==> src/rtl/mem_arbiter.sv <==
// Two-core RAM arbiter: data requests beat instruction requests, round-robin between cores.
// One transaction is in flight at a time; wait bits drop only on the ACCESS cycle.
module mem_arbiter #(
  parameter int WORD_W = 32,
  parameter int CPUS   = 2
) (
  input  logic              CLK,
  input  logic              nRST,
  input  logic [CPUS-1:0]   iREN,
  input  logic [WORD_W-1:0] iaddr0,
  input  logic [WORD_W-1:0] iaddr1,
  input  logic [CPUS-1:0]   dREN,
  input  logic [CPUS-1:0]   dWEN,
  input  logic [WORD_W-1:0] daddr0,
  input  logic [WORD_W-1:0] daddr1,
  input  logic [WORD_W-1:0] dstore0,
  input  logic [WORD_W-1:0] dstore1,
  output logic [CPUS-1:0]   iwait,
  output logic [CPUS-1:0]   dwait,
  output logic [WORD_W-1:0] iload,
  output logic [WORD_W-1:0] dload,
  output logic              ramREN,
  output logic              ramWEN,
  output logic [WORD_W-1:0] ramaddr,
  output logic [WORD_W-1:0] ramstore,
  input  logic [WORD_W-1:0] ramload,
  input  logic [1:0]        ramstate
);

  localparam logic [1:0] RAM_ACCESS = 2'd2;
  localparam logic [1:0] RAM_ERROR  = 2'd3;

  typedef enum logic {IDLE, SERVE} state_e;

  state_e state_q, state_d;
  logic   rr_q, rr_d;
  logic   gdata_q, gdata_d;
  logic   gcore_q, gcore_d;

  logic [CPUS-1:0]   dreq;
  logic [CPUS-1:0]   pick;
  logic              arb_data;
  logic              arb_core;
  logic              g_active;
  logic [WORD_W-1:0] g_addr;
  logic [WORD_W-1:0] g_store;

  always_ff @(posedge CLK or negedge nRST) begin
    if (!nRST) begin
      state_q <= IDLE;
      rr_q    <= 1'b0;
      gdata_q <= 1'b0;
      gcore_q <= 1'b0;
    end else begin
      state_q <= state_d;
      rr_q    <= rr_d;
      gdata_q <= gdata_d;
      gcore_q <= gcore_d;
    end
  end

  // Arbitration: pick the request class first, then favour the rr core if it is asking.
  always_comb begin
    dreq     = dREN | dWEN;
    arb_data = |dreq;
    pick     = arb_data ? dreq : iREN;
    arb_core = pick[rr_q] ? rr_q : ~rr_q;
  end

  // The granted request is followed live so an abort or a write/read flip is seen at once.
  always_comb begin
    g_active = gdata_q ? (dREN[gcore_q] | dWEN[gcore_q]) : iREN[gcore_q];
    g_addr   = gdata_q ? (gcore_q ? daddr1 : daddr0) : (gcore_q ? iaddr1 : iaddr0);
    g_store  = gcore_q ? dstore1 : dstore0;
  end

  always_comb begin
    state_d  = state_q;
    rr_d     = rr_q;
    gdata_d  = gdata_q;
    gcore_d  = gcore_q;
    ramREN   = 1'b0;
    ramWEN   = 1'b0;
    ramaddr  = '0;
    ramstore = '0;
    iwait    = '1;
    dwait    = '1;

    case (state_q)
      IDLE: begin
        if (arb_data || (|iREN)) begin
          state_d = SERVE;
          gdata_d = arb_data;
          gcore_d = arb_core;
        end
      end
      SERVE: begin
        ramaddr = g_addr;
        if (gdata_q) begin
          ramWEN   = dWEN[gcore_q];
          ramREN   = dREN[gcore_q] & ~dWEN[gcore_q];
          ramstore = g_store;
        end else begin
          ramREN = iREN[gcore_q];
        end

        // Abort and error both drop back without touching rr so the core keeps its turn.
        if (!g_active || (ramstate == RAM_ERROR)) begin
          state_d = IDLE;
        end else if (ramstate == RAM_ACCESS) begin
          state_d = IDLE;
          rr_d    = ~rr_q;
          if (gdata_q) dwait[gcore_q] = 1'b0;
          else         iwait[gcore_q] = 1'b0;
        end
      end
      default: state_d = IDLE;
    endcase
  end

  assign iload = ramload;
  assign dload = ramload;

endmodule

==> config.mk <==
export PLATFORM = asap7
export DESIGN_NAME = mem_arbiter
export DESIGN_NICKNAME = d
export VERILOG_FILES = /design/src/rtl/mem_arbiter.sv
export SDC_FILE = /design/constraint.sdc
export NUM_CORES = 1
export LEC_CHECK = 0
export ABC_AREA = 1
export ABC_CLOCK_PERIOD_IN_PS = 200
export BUFFER_PORTS_ARGS = -buffer_cell BUFx2_ASAP7_75t_R
export CORE_AREA = 0.5 0.5 12 12.2
export CORNER = BC
export CTS_BUF_LIST = BUFx16f_ASAP7_75t_R
export CTS_CLUSTER_SIZE = 8
export DETAILED_ROUTE_END_ITERATION = 10
export DIE_AREA = 0 0 12.5 12.7
export GPL_TIMING_DRIVEN = 1
export HOLD_SLACK_MARGIN = 10.0
export SYNTH_ARGS = -nofsm -noshare
export SYNTH_HDL_FRONTEND = slang
export SYNTH_SLANG_ARGS = --single-unit
==> constraint.sdc <==
# times in ps, capacitances in fF
create_clock -name CLK -period 200 [get_ports CLK]
set_input_delay 20 -clock CLK [delete_from_list [all_inputs] [get_ports CLK]]
set_output_delay 20 -clock CLK [all_outputs]
set_load 3 [all_outputs]
==> run summary, run 1 <==
The relative area change from synthesis to final layout came out at 81.6%. The worst setup path is launched from a flip-flop. The overall power of the completed layout came out at 2.57 mW. Routability-driven placement finished with a final weighted congestion of 0.548. The critical path contains buffers and inverters numbering 4 combined. The maximum buffer depth of the clock tree is 2. The total iterations of the first detailed-routing run is 2. The final design instance area without fill is 55.7 sq um.

OA21x2 is the most common cell in the netlist. The final reports fail on setup timing. The total length of routed M4 wires is 176 um. The final hold violation count came to 0. In this run the number of H-tree levels came out at 1. Of the total synthesized cell area, the portion taken by full adders, half adders and majority gates is 0%. The instance area after placement came out at 47.8 sq um. The effective utilization at floorplan is 23.1%. The final global-route overflow total is 0. The slack of the critical path came out at -10.7 ps. Dividing total power by cell area gives a power density of 46000 nW/um^2. The detailed router finished its first iteration with 79 violations. The mapped cell area is 30.7 sq um. The die boundary width came out at 12.5 um. Yosys attributes the largest share of cell area to OA21x2 32%, AO22x1 27%, BUFx2 20%, DFFASRHQNx1 4.9%, NAND2x1 3.7%.

The wire length of the first global-routing pass came out at 1.86 mm. At the worst endpoint, the arrival time is 191 ps. During I/O placement, the number of pins put on the boundary was 368.

Counting stages on the worst path, the most repeated cell is BUFx6f. Setup repair after global routing could not meet its margin everywhere. The instance count of the mapped netlist is 302. The die is 12.7 um tall. The floorplan core area is 133 sq um. The critical path in this run is classified as flip-flop to output pin. The post-route clock skew came out at 0.589 ps. The compound-gate portion of the synthesized area came out at 63.3%.

TritonCTS built the clock tree. The clock sink count came out at 4. The top metal layer carrying routed signals is M6. Traced cell by cell, the critical path runs through BUFx3 > BUFx6f > NOR2x2 > BUFx6f > AO22x1 > OA21x2 > BUFx2.

The fmax is 4750 MHz. The longest individual stage delay on the worst path is 41 ps. The total of buffers placed on input and output ports is 271. The final-report max-slew violation count is 0. The synthesized design spends more area on one cell type than any other, namely OA21x2. Counting the buffers created by CTS gives 3.

The net count of the finished layout came out at 759. The count of nets left with antenna violations once routing finished came out at 0. The fraction of the mapped netlist area in simple logic gates is 8.08%. Across every metal layer, demand over resource in global routing totals 8.97%. The via count of the first global-routing pass came to 4057. The flow ran to the end, but the final reports show violations. The share of flip-flops with an asynchronous set or reset came out at 100%. The routed wire length per instance came out at 2.07 um. Dividing the final minimum period by the clock period gives 105%. The floorplan row count is 43.

Sorting the synthesized cells by how often they occur yields 96 x OA21x2, 86 x BUFx2, 64 x AO22x1. The number of maximum-capacitance constraint violations came out at 0. The synthesized netlist contains 22 unique library cells. The clock-pin slew of the registers on the worst-case setup and hold paths is 5 ps. The critical-path cell with the highest stage delay is DFFASRHQNx1.

Entering global routing, the biggest net connects 34 pins. The Yosys warning count is 1. The number of antenna diodes in the final layout is 0.

The latest clock arrival within the worst-skew pair came out at 26 ps. The tightest min-delay check is of the input port to async pin type. The total of endpoints with negative setup slack in the final report is 69. For this run, the register share of the synthesized area comes to 4.94%. Grouping stages by cell kind, the critical path spends the most delay in buffers and inverters. The number of flip-flops and latches in the synthesized netlist is 4.

The worst-path maximum fanout is 16. The share of the synthesized area in the top cell type is 31.9%. The maximum ir drop on the vdd rail came out at 8350 uV. The vias per cell is 6.59. For this block, wires on M2 add up to 398 um. The overall routed net length is 1.26 mm. In this run the clock root is driven by a BUFx16f. The floorplan step defined a die boundary enclosing 159 sq um. STA classifies the critical path endpoint as an output pin. Across all layers, the routed design uses 4011 vias.

At the pin with the least slew margin, the transition time is 57.6 ps. The average footprint of a synthesized cell came out at 0.102 sq um. The wire length on M3 is 540 um. The share of post-route cells with drive strength above 1 is 83.9%.

The worst slew slack as a fraction of its limit is 82.0%. By area, the combinational part of the netlist is dominated by compound AO/OA/AOI/OAI gates. At the worst endpoint, the required time is 180 ps. The final core utilization came out at 41.9%. The minimum clock period after layout is 211 ps. The fraction of synthesized cell area in xor and xnor cells came out at 0.570%.

The leakage power of the design is 36.7 nW. In the routed design, unresolved DRC markers number 0. The most used flip-flop cell after synthesis is DFFASRHQNx1. The register-to-register setup slack is 20 ps. The HPWL after detailed placement is 965 um.
[layout by cell type (no fill, tap or decap)]
master / count
NOR2x1: 2
AOI21x1: 1
INVx1: 6
BUFx2: 214
AO22x1: 42
BUFx16f: 3
OR2x2: 1
NAND2x2: 2
OR3x1: 1
AO21x1: 4
AOI22x1: 2
DFFASRHQNx1: 4
OAI21x1: 4
TIEHIx1: 4
NOR2x2: 4
BUFx12f: 2
AND3x1: 1
XOR2x1: 1
INVx2: 2
BUFx3: 27
BUFx6f: 61
NAND2x1: 12
AND2x4: 1
BUFx4f: 1
OA21x2: 96
AO22x2: 22
AND2x2: 3
[worst paths after layout]
check,to,from,cells after the start
worst min-delay path,rr_q,nRST,3
worst max-delay path,ramaddr[14],gcore_q,7
max in group asynchronous,gcore_q,nRST,3
min in group CLK,gcore_q,iREN[0],4
worst min register to register,rr_q,rr_q,2
worst max register to register,rr_q,gcore_q,8
[final cells by class]
cell class              count  area (sq um)
tie cells                   4         0.175
flip-flops and latches      4          1.52
well taps                  86          2.51
multi-input cells         199          22.7
inverters                   8         0.379
repair buffers            305          27.5
fillers                   673          77.2
clock buffers               3         0.962
[layer usage]
metal / vias to the layer above / global-route usage (%)
M1: 1482 / -
M5: 22 / 4.70
M2: 1839 / 17.9
M7: - / 0
M4: 267 / 4.34
M3: 401 / 16.9
M6: 0 / 0.431
[cell families (layout without fill, tap and decap cells)]
group	Yosys count	after routing
compound gates	171	171
other cells	1	4
buf+inv	98	316
xor+xnor	1	1
simple gates	27	27
flops	4	4
[state kept, by name, indices dropped and copies added, names as in the netlist]
signal and flops:
gcore_q 1, gdata_q 1, rr_q 1, state_q 1
[per-stage QoR]
| stage | TNS [ps] | std cells | worst slack [ps] | hold WS, ps |
|---|---|---|---|---|
| 6_report | -462 | 609 | -10.7 | 12.4 |
| 5_1_grt | -882 | 609 | -18.1 | 14.3 |
| 4_1_cts | -458 | 605 | -11.2 | 12.8 |
| 3_5_place_dp | 0 | 583 | 1.42 | 20.1 |
| 3_3_place_gp | 0 | 583 | 3.74 | 19.4 |
| 2_1_floorplan | 0 | 305 | 33.0 | 3.10 |
[power by group]
| part | internal (mW) | total (mW) | switching (mW) | leakage [nW] |
|---|---|---|---|---|
| Clock | 0.136 | 0.161 | 0.0254 | 0.978 |
| Combinational | 1.35 | 2.34 | 0.983 | 35.2 |
| Sequential | 0.0543 | 0.0678 | 0.0135 | 0.475 |
[worst reg2reg max path, stage delays in order (launching register included)]
cell	delay, ps
DFFASRHQNx1	41
BUFx3	18
BUFx6f	17
NAND2x2	9
NAND2x1	13
OAI21x1	11
AOI21x1	23
BUFx3	20
XOR2x1	14
[what timing repair did]
action,CTS,global route
cloned,7,1
setup buffers,10,3
resized for setup,137,22
pin swaps,11,10
hold buffers,2,0
endpoints found under the setup margin,69,69
hold endpoints to repair,4,0
Power figures use the tool's default switching activity.
==> run 2, diff against run 1 <==
--- a/config.mk
+++ b/config.mk
@@ -16,6 +16,7 @@
 export DIE_AREA = 0 0 12.5 12.7
 export GPL_TIMING_DRIVEN = 1
 export HOLD_SLACK_MARGIN = 10.0
+export PLACE_DENSITY_LB_ADDON = 0.25
 export SYNTH_ARGS = -nofsm -noshare
 export SYNTH_HDL_FRONTEND = slang
 export SYNTH_SLANG_ARGS = --single-unit
==> run summary, run 2 (synthesis results as in run 1) <==
The floorplan core area came out at 133 sq um (unchanged). The share of post-route cells with drive strength above 1 came out at 83.1% (-0.80 points). The register cell area after layout is 1.52 sq um (unchanged). The endpoint required time on the critical path was 180 ps (about the same).

The largest net degree at the start of global routing came out at 34 (unchanged). The floorplan row count is 43 (unchanged). The routed wire length per instance is 2.01 um (-2.5%). The number of top-level pins came to 368 (unchanged). The number of buffers created by CTS is 3 (unchanged).

The final design instance area without fill is 52.7 sq um (-5.4%). The total number of vias is 3897 (-2.8%). The post-detailed-placement half-perimeter wirelength is 977 um (+1.3%). The total iterations of the first detailed-routing run is 3 (+1). The number of H-tree levels was 1 (unchanged). The final-report max-slew violation count is 0 (unchanged). The worst-path maximum fanout is 18 (+2). The y dimension of the die came to 12.7 um (unchanged). The cell count of the worst reg-to-reg path is 6 (-2). The cell at the root of the clock tree is BUFx16f. The clock-pin slew of the registers on the worst-case setup and hold paths came to 5 ps (about the same). In this run the worst hold path is classified as input port to async pin.

The final-layout setup total negative slack is -203 ps (+259 ps). The final global-route overflow total was 0 (unchanged). STA classifies the critical path startpoint as a flip-flop.

The buffering stage count on the worst path with inverters included came out at 3 (-1). The effective utilization at floorplan is 23.1% (unchanged). The via count of the first global-routing pass is 3847 (-5.2%).

The fmax is 4820 MHz (+1.6%). The total number of cells along the worst setup path is 6 (-1). The wire length on M3 is 501 um (-7.2%). The endpoint identified for the worst register-to-register timing path is rr_q. STA classifies the critical path endpoint as an output pin. The maximum buffer depth of the clock tree came out at 2 (unchanged). The area of combinational cells with multiple inputs came to 22.6 sq um (-0.51%). By instance count, the cell type seen most on the critical path is BUFx6f. The checks that failed: setup timing. The overall routed net length came to 1.20 mm (-4.6%). The total length of routed M4 wires came out at 166 um (-5.7%). The count of placed standard cells in the final layout, fillers left out is 596 (-2.1%). The register-to-register setup slack is 23 ps (+3 ps). The worst endpoint data arrival time is 187 ps (-3 ps). The start of the worst register-to-register path is gcore_q. The clock sink count is 4 (unchanged).

The wire length of the first global-routing pass came out at 1.77 mm (-5.2%). Setup repair after global routing could not meet its margin everywhere. The number of maximum-capacitance constraint violations came to 0 (unchanged). The library cells used most frequently in the layout, excluding fill and tap cells, are 236 x BUFx2, 96 x OA21x2, 42 x AO22x1.

The cell family with the largest share of critical-path delay is buffers and inverters. The weighted congestion reported at the end of routability-driven placement is 0.534 (-2.4%). The total of buffers placed on input and output ports came out at 271 (unchanged). Traced cell by cell, the critical path runs through BUFx6f > AND2x4 > BUFx12f > AO22x1 > OA21x2 > BUFx6f. The flow ran to the end, but the final reports show violations.

The worst slew slack as a fraction of its limit is 81.3% (-0.67 points). The maximum ir drop on the vdd rail was 8020 uV (-4.0%). The number of DRC violations after detailed routing is 0 (unchanged). TritonCTS built the clock tree. The number of DRC violations after detailed-routing iteration 0 came out at 91 (+15%). The die boundary width is 12.5 um (unchanged).

The period utilization was 104% (-1.6 points). The slew of the pin with the lowest slew margin came out at 59.7 ps (+2.13 ps). The number of inserted diodes is 0 (unchanged). The leakage power of the design is 33.1 nW (-9.7%). From synthesis to final layout, the design area changed by 71.8%. The slowest stage of the critical path is the DFFASRHQNx1 cell.

The overall power of the completed layout came out at 2.36 mW (-8.2%). The power density of the placed cells is 44700 nW/um^2 (-3.0%). The total of endpoints with negative setup slack in the final report is 37 (-46%). The vias per cell is 6.54 (-0.72%).

The final hold violation count is 0 (unchanged). The area of the die is 159 sq um (unchanged). The instance area after placement came out at 48.0 sq um (+0.37%). The minimum clock period after layout came to 207 ps (-3.27 ps). The post-route clock skew is 0.638 ps (+0.0485 ps). The number of fillers in the final layout came out at 668 (-0.74%). The final core utilization came out at 39.7% (-2.3 points). The M2 layer wirelength in the final routing was 399 um (+0.25%). The longest individual stage delay on the worst path is 49 ps (+7 ps).

The setup path with the least slack is of type flip-flop to output pin. The total global routing track utilization came out at 8.47% (-0.49 points). The placed cell count is 587 (+0.69%).

The remaining antenna violation count after routing is 0 (unchanged). The leading cell type in the layout, fill and taps excluded is BUFx2. The net count of the finished layout came out at 746 (-1.7%).

The worst hold slack across all endpoints is 12.9 ps (+0.532 ps). The slack of the critical path is -7.42 ps (+3.27 ps). The worst setup timing slack at the placement stage is 11.8 ps (+10.3 ps). The latest clock arrival within the worst-skew pair is 26 ps (about the same).
## run 2: worst max path at each step
| stage | to | from |
|---|---|---|
| after global placement | ramaddr[28] | gcore_q |
| after detailed placement | ramaddr[26] | gcore_q |
| final | ramaddr[1] | gcore_q |
| after floorplan | ramaddr[22] | gcore_q |
| after global routing | ramaddr[1] | gcore_q |
| after CTS | iwait[1] | gcore_q |
## run 2: worst min-delay path, cell delays in order
cell   delay [ps]
BUFx2          10
BUFx2          11
BUFx2          16
## run 2: metal layers
layer | track usage, % | up-vias | share of wire (%)
M3 | 15.5 | 411 | 42
M5 | 4.34 | 28 | 10
M2 | 17.9 | 1755 | 33
M7 | 0 | - | 0
M6 | 0.733 | 0 | 0.67
M1 | - | 1456 | -
M4 | 3.52 | 247 | 14
## run 2: power by group
group / internal, mW / switching, mW / leakage (nW)
clock: 0.136 / 0.0240 / 0.978
sequential: 0.0543 / 0.0146 / 0.475
combinational: 1.19 / 0.933 / 31.7
## run 2: area by class of cell
class / count / share of cell area, %
tie: 4 / 0.332
multi-input combinational: 199 / 42.8
inverter: 8 / 0.719
timing repair buffer: 292 / 46.7
tap: 86 / 4.76
sequential: 4 / 2.88
clock buffer: 3 / 1.83
## run 2: what timing repair did
action,4_1_cts,5_1_grt
gates cloned,1,1
endpoints found under the hold margin,4,0
hold buffers,2,0
pin swaps,2,3
resized for setup,78,32
setup buffers,2,0
setup endpoints to repair,42,50
==> run 3, diff against run 2 <==
--- a/config.mk
+++ b/config.mk
@@ -8,12 +8,12 @@
 export ABC_AREA = 1
 export ABC_CLOCK_PERIOD_IN_PS = 200
 export BUFFER_PORTS_ARGS = -buffer_cell BUFx2_ASAP7_75t_R
-export CORE_AREA = 0.5 0.5 12 12.2
+export CORE_AREA = 0.5 0.5 12.3 12.5
 export CORNER = BC
 export CTS_BUF_LIST = BUFx16f_ASAP7_75t_R
 export CTS_CLUSTER_SIZE = 8
 export DETAILED_ROUTE_END_ITERATION = 10
-export DIE_AREA = 0 0 12.5 12.7
+export DIE_AREA = 0 0 12.8 13
 export GPL_TIMING_DRIVEN = 1
 export HOLD_SLACK_MARGIN = 10.0
 export PLACE_DENSITY_LB_ADDON = 0.25
==> run summary, run 3 (synthesis results as in run 1) <==
The run finished, with violations left. The final reports fail on setup timing. The slew of the pin with the lowest slew margin is 41.8 ps (-17.9 ps). By startpoint and endpoint, the worst setup path is classified as flip-flop to output pin. The effective utilization at floorplan was 22.0% (-1.0 points).

The area of the die came out at 166 sq um (+4.8%). The endpoint required time on the critical path came out at 180 ps (about the same). The number of fillers in the final layout was 717 (+7.3%). The number of H-tree levels is 1 (unchanged). The worst hold path belongs to the class input port to async pin. The worst slew slack as a fraction of its limit is 86.9% (+5.6 points).

The worst endpoint data arrival time came out at 195 ps (+8 ps). The clock sink count is 4 (unchanged). The worst setup path is launched from a flip-flop.

The largest net degree at the start of global routing came out at 31 (-8.8%). The category of the worst setup path capture point is an output pin. The clock-pin slew of the registers on the worst-case setup and hold paths came to 5 ps (about the same). The number of top-level pins is 368 (unchanged). The worst setup timing slack at the placement stage came out at 4.98 ps (-6.79 ps). The cell at the root of the clock tree is BUFx16f. The net count of the finished layout came out at 768 (+2.9%). The number of maximum-capacitance constraint violations is 0 (unchanged). The floorplan row count is 44 (+2.3%). The routed wire length per instance is 2.10 um (+4.3%). The maximum buffer depth of the clock tree is 2 (unchanged).

The total of endpoints with negative setup slack in the final report came out at 70 (+89%). The leading cell type in the layout, fill and taps excluded is BUFx2. The worst hold slack across all endpoints is 12.4 ps (-0.539 ps). The via count of the first global-routing pass came out at 4018 (+4.4%).

TritonCTS built the clock tree. The count of placed standard cells in the final layout, fillers left out is 620 (+4.0%). The vias per cell is 6.54 (about the same). The number of DRC violations after detailed routing was 0 (unchanged). The relative area change from synthesis to final layout came out at 81.0%. The final global-route overflow total came out at 0 (unchanged).

The final hold violation count came out at 0 (unchanged). The number of DRC violations after detailed-routing iteration 0 is 73 (-20%). The number of buffers created by CTS is 3 (unchanged). The power density of the placed cells came out at 45500 nW/um^2 (+1.8%). The maximum ir drop on the vdd rail is 6190 uV (-23%).

The minimum clock period after layout came out at 215 ps (+7.76 ps). The placed cell count came to 590 (+0.51%). The total number of vias came out at 4053 (+4.0%).

The period utilization is 108% (+3.9 points). The post-route clock skew was 0.545 ps (-0.0926 ps). The die boundary width came out at 12.8 um (+2.4%). The total iterations of the first detailed-routing run was 2 (-1). The top cell types in the final layout, fill and taps aside, are 224 x BUFx2, 96 x OA21x2, 62 x AO22x1.

The total of buffers placed on input and output ports came out at 271 (unchanged). The leakage power of the design is 35.6 nW (+7.6%). The weighted congestion reported at the end of routability-driven placement is 0.584 (+9.4%). The total global routing track utilization was 8.77% (+0.30 points). The y dimension of the die came out at 13 um (+2.4%). The number of inserted diodes is 0 (unchanged). The remaining antenna violation count after routing came to 0 (unchanged). Setup repair after global routing could not meet its margin everywhere.

The final design instance area without fill is 55.5 sq um (+5.4%). The overall power of the completed layout is 2.53 mW (+7.2%). The final-report max-slew violation count came out at 0 (unchanged).

The latest clock arrival within the worst-skew pair came out at 26 ps (about the same). The floorplan core area was 139 sq um (+4.7%). The overall routed net length was 1.30 mm (+8.5%).

The final-layout setup total negative slack came to -727 ps (-524 ps). The instance area after placement is 48.1 sq um (+0.30%). The worst-path maximum fanout came to 14 (-4). The fmax came to 4650 MHz (-3.6%). The share of post-route cells with drive strength above 1 came out at 80.5% (-2.7 points). The final core utilization is 39.9% (+0.24 points). The wire length of the first global-routing pass was 1.87 mm (+5.8%). The post-detailed-placement half-perimeter wirelength is 960 um (-1.8%).

The slack of the critical path was -15.2 ps (-7.76 ps).
run 3: cell types whose count changed in the layout (fill, tap and decap cells not counted), sizes merged:
cell  previous run  this run
BUF            295       317
run 3: what timing repair did:
item / 4_1_cts / 5_1_grt
resized for setup: 27 / 93
hold buffers: 2 / 0
setup endpoints to repair: 69 / 69
setup buffers: 11 / 4
hold endpoints to repair: 4 / 0
cloned: 7 / 3
pin swaps: 5 / 2
run 3: layer usage:
metal | GRT usage (%) | vias up | wire length (um)
M6 | 1.06 | 0 | 12
M3 | 16.0 | 386 | 543
M4 | 2.79 | 251 | 159
M1 | - | 1500 | -
M5 | 4.83 | 40 | 154
M7 | 0 | - | 0
M2 | 18.7 | 1876 | 432
run 3: path summary, 6_finish.rpt:
| kind | end | cells past startpoint | slack (ps) | startpoint |
|---|---|---|---|---|
| min in group CLK | gcore_q | 4 | 20 | iREN[0] |
| worst min register to register | rr_q | 2 | 48 | rr_q |
| max in group asynchronous | gdata_q | 3 | 178 | nRST |
| worst min-delay path | rr_q | 3 | 12 | nRST |
| worst max register to register | rr_q | 9 | 7 | gcore_q |
| worst max-delay path | ramaddr[9] | 7 | -15 | gcore_q |
run 3: where the power goes:
group          switching [mW]  total, mW  leakage (nW)  internal, mW
logic                   0.985       2.30          34.2          1.31
clock network          0.0251      0.161         0.978         0.136
registers              0.0150     0.0694         0.475        0.0543
run 3: area by class of cell:
class	count	area (sq um)	share of cell area, %
Tap cell	88	2.57	4.62
Clock buffer	3	0.962	1.73
Sequential cell	4	1.52	2.73
Tie cell	4	0.175	0.315
Multi-Input combinational cell	199	22.3	40.2
Timing Repair Buffer	314	27.6	49.7
Inverter	8	0.379	0.682
run 3: worst max-delay path, cell delays in order (launching register included):
cell and delay [ps]:
DFFASRHQNx1 44, BUFx3 19, BUFx6f 14, NOR2x2 13
BUFx6f 19, AO22x1 21, OA21x2 16, BUFx2 16
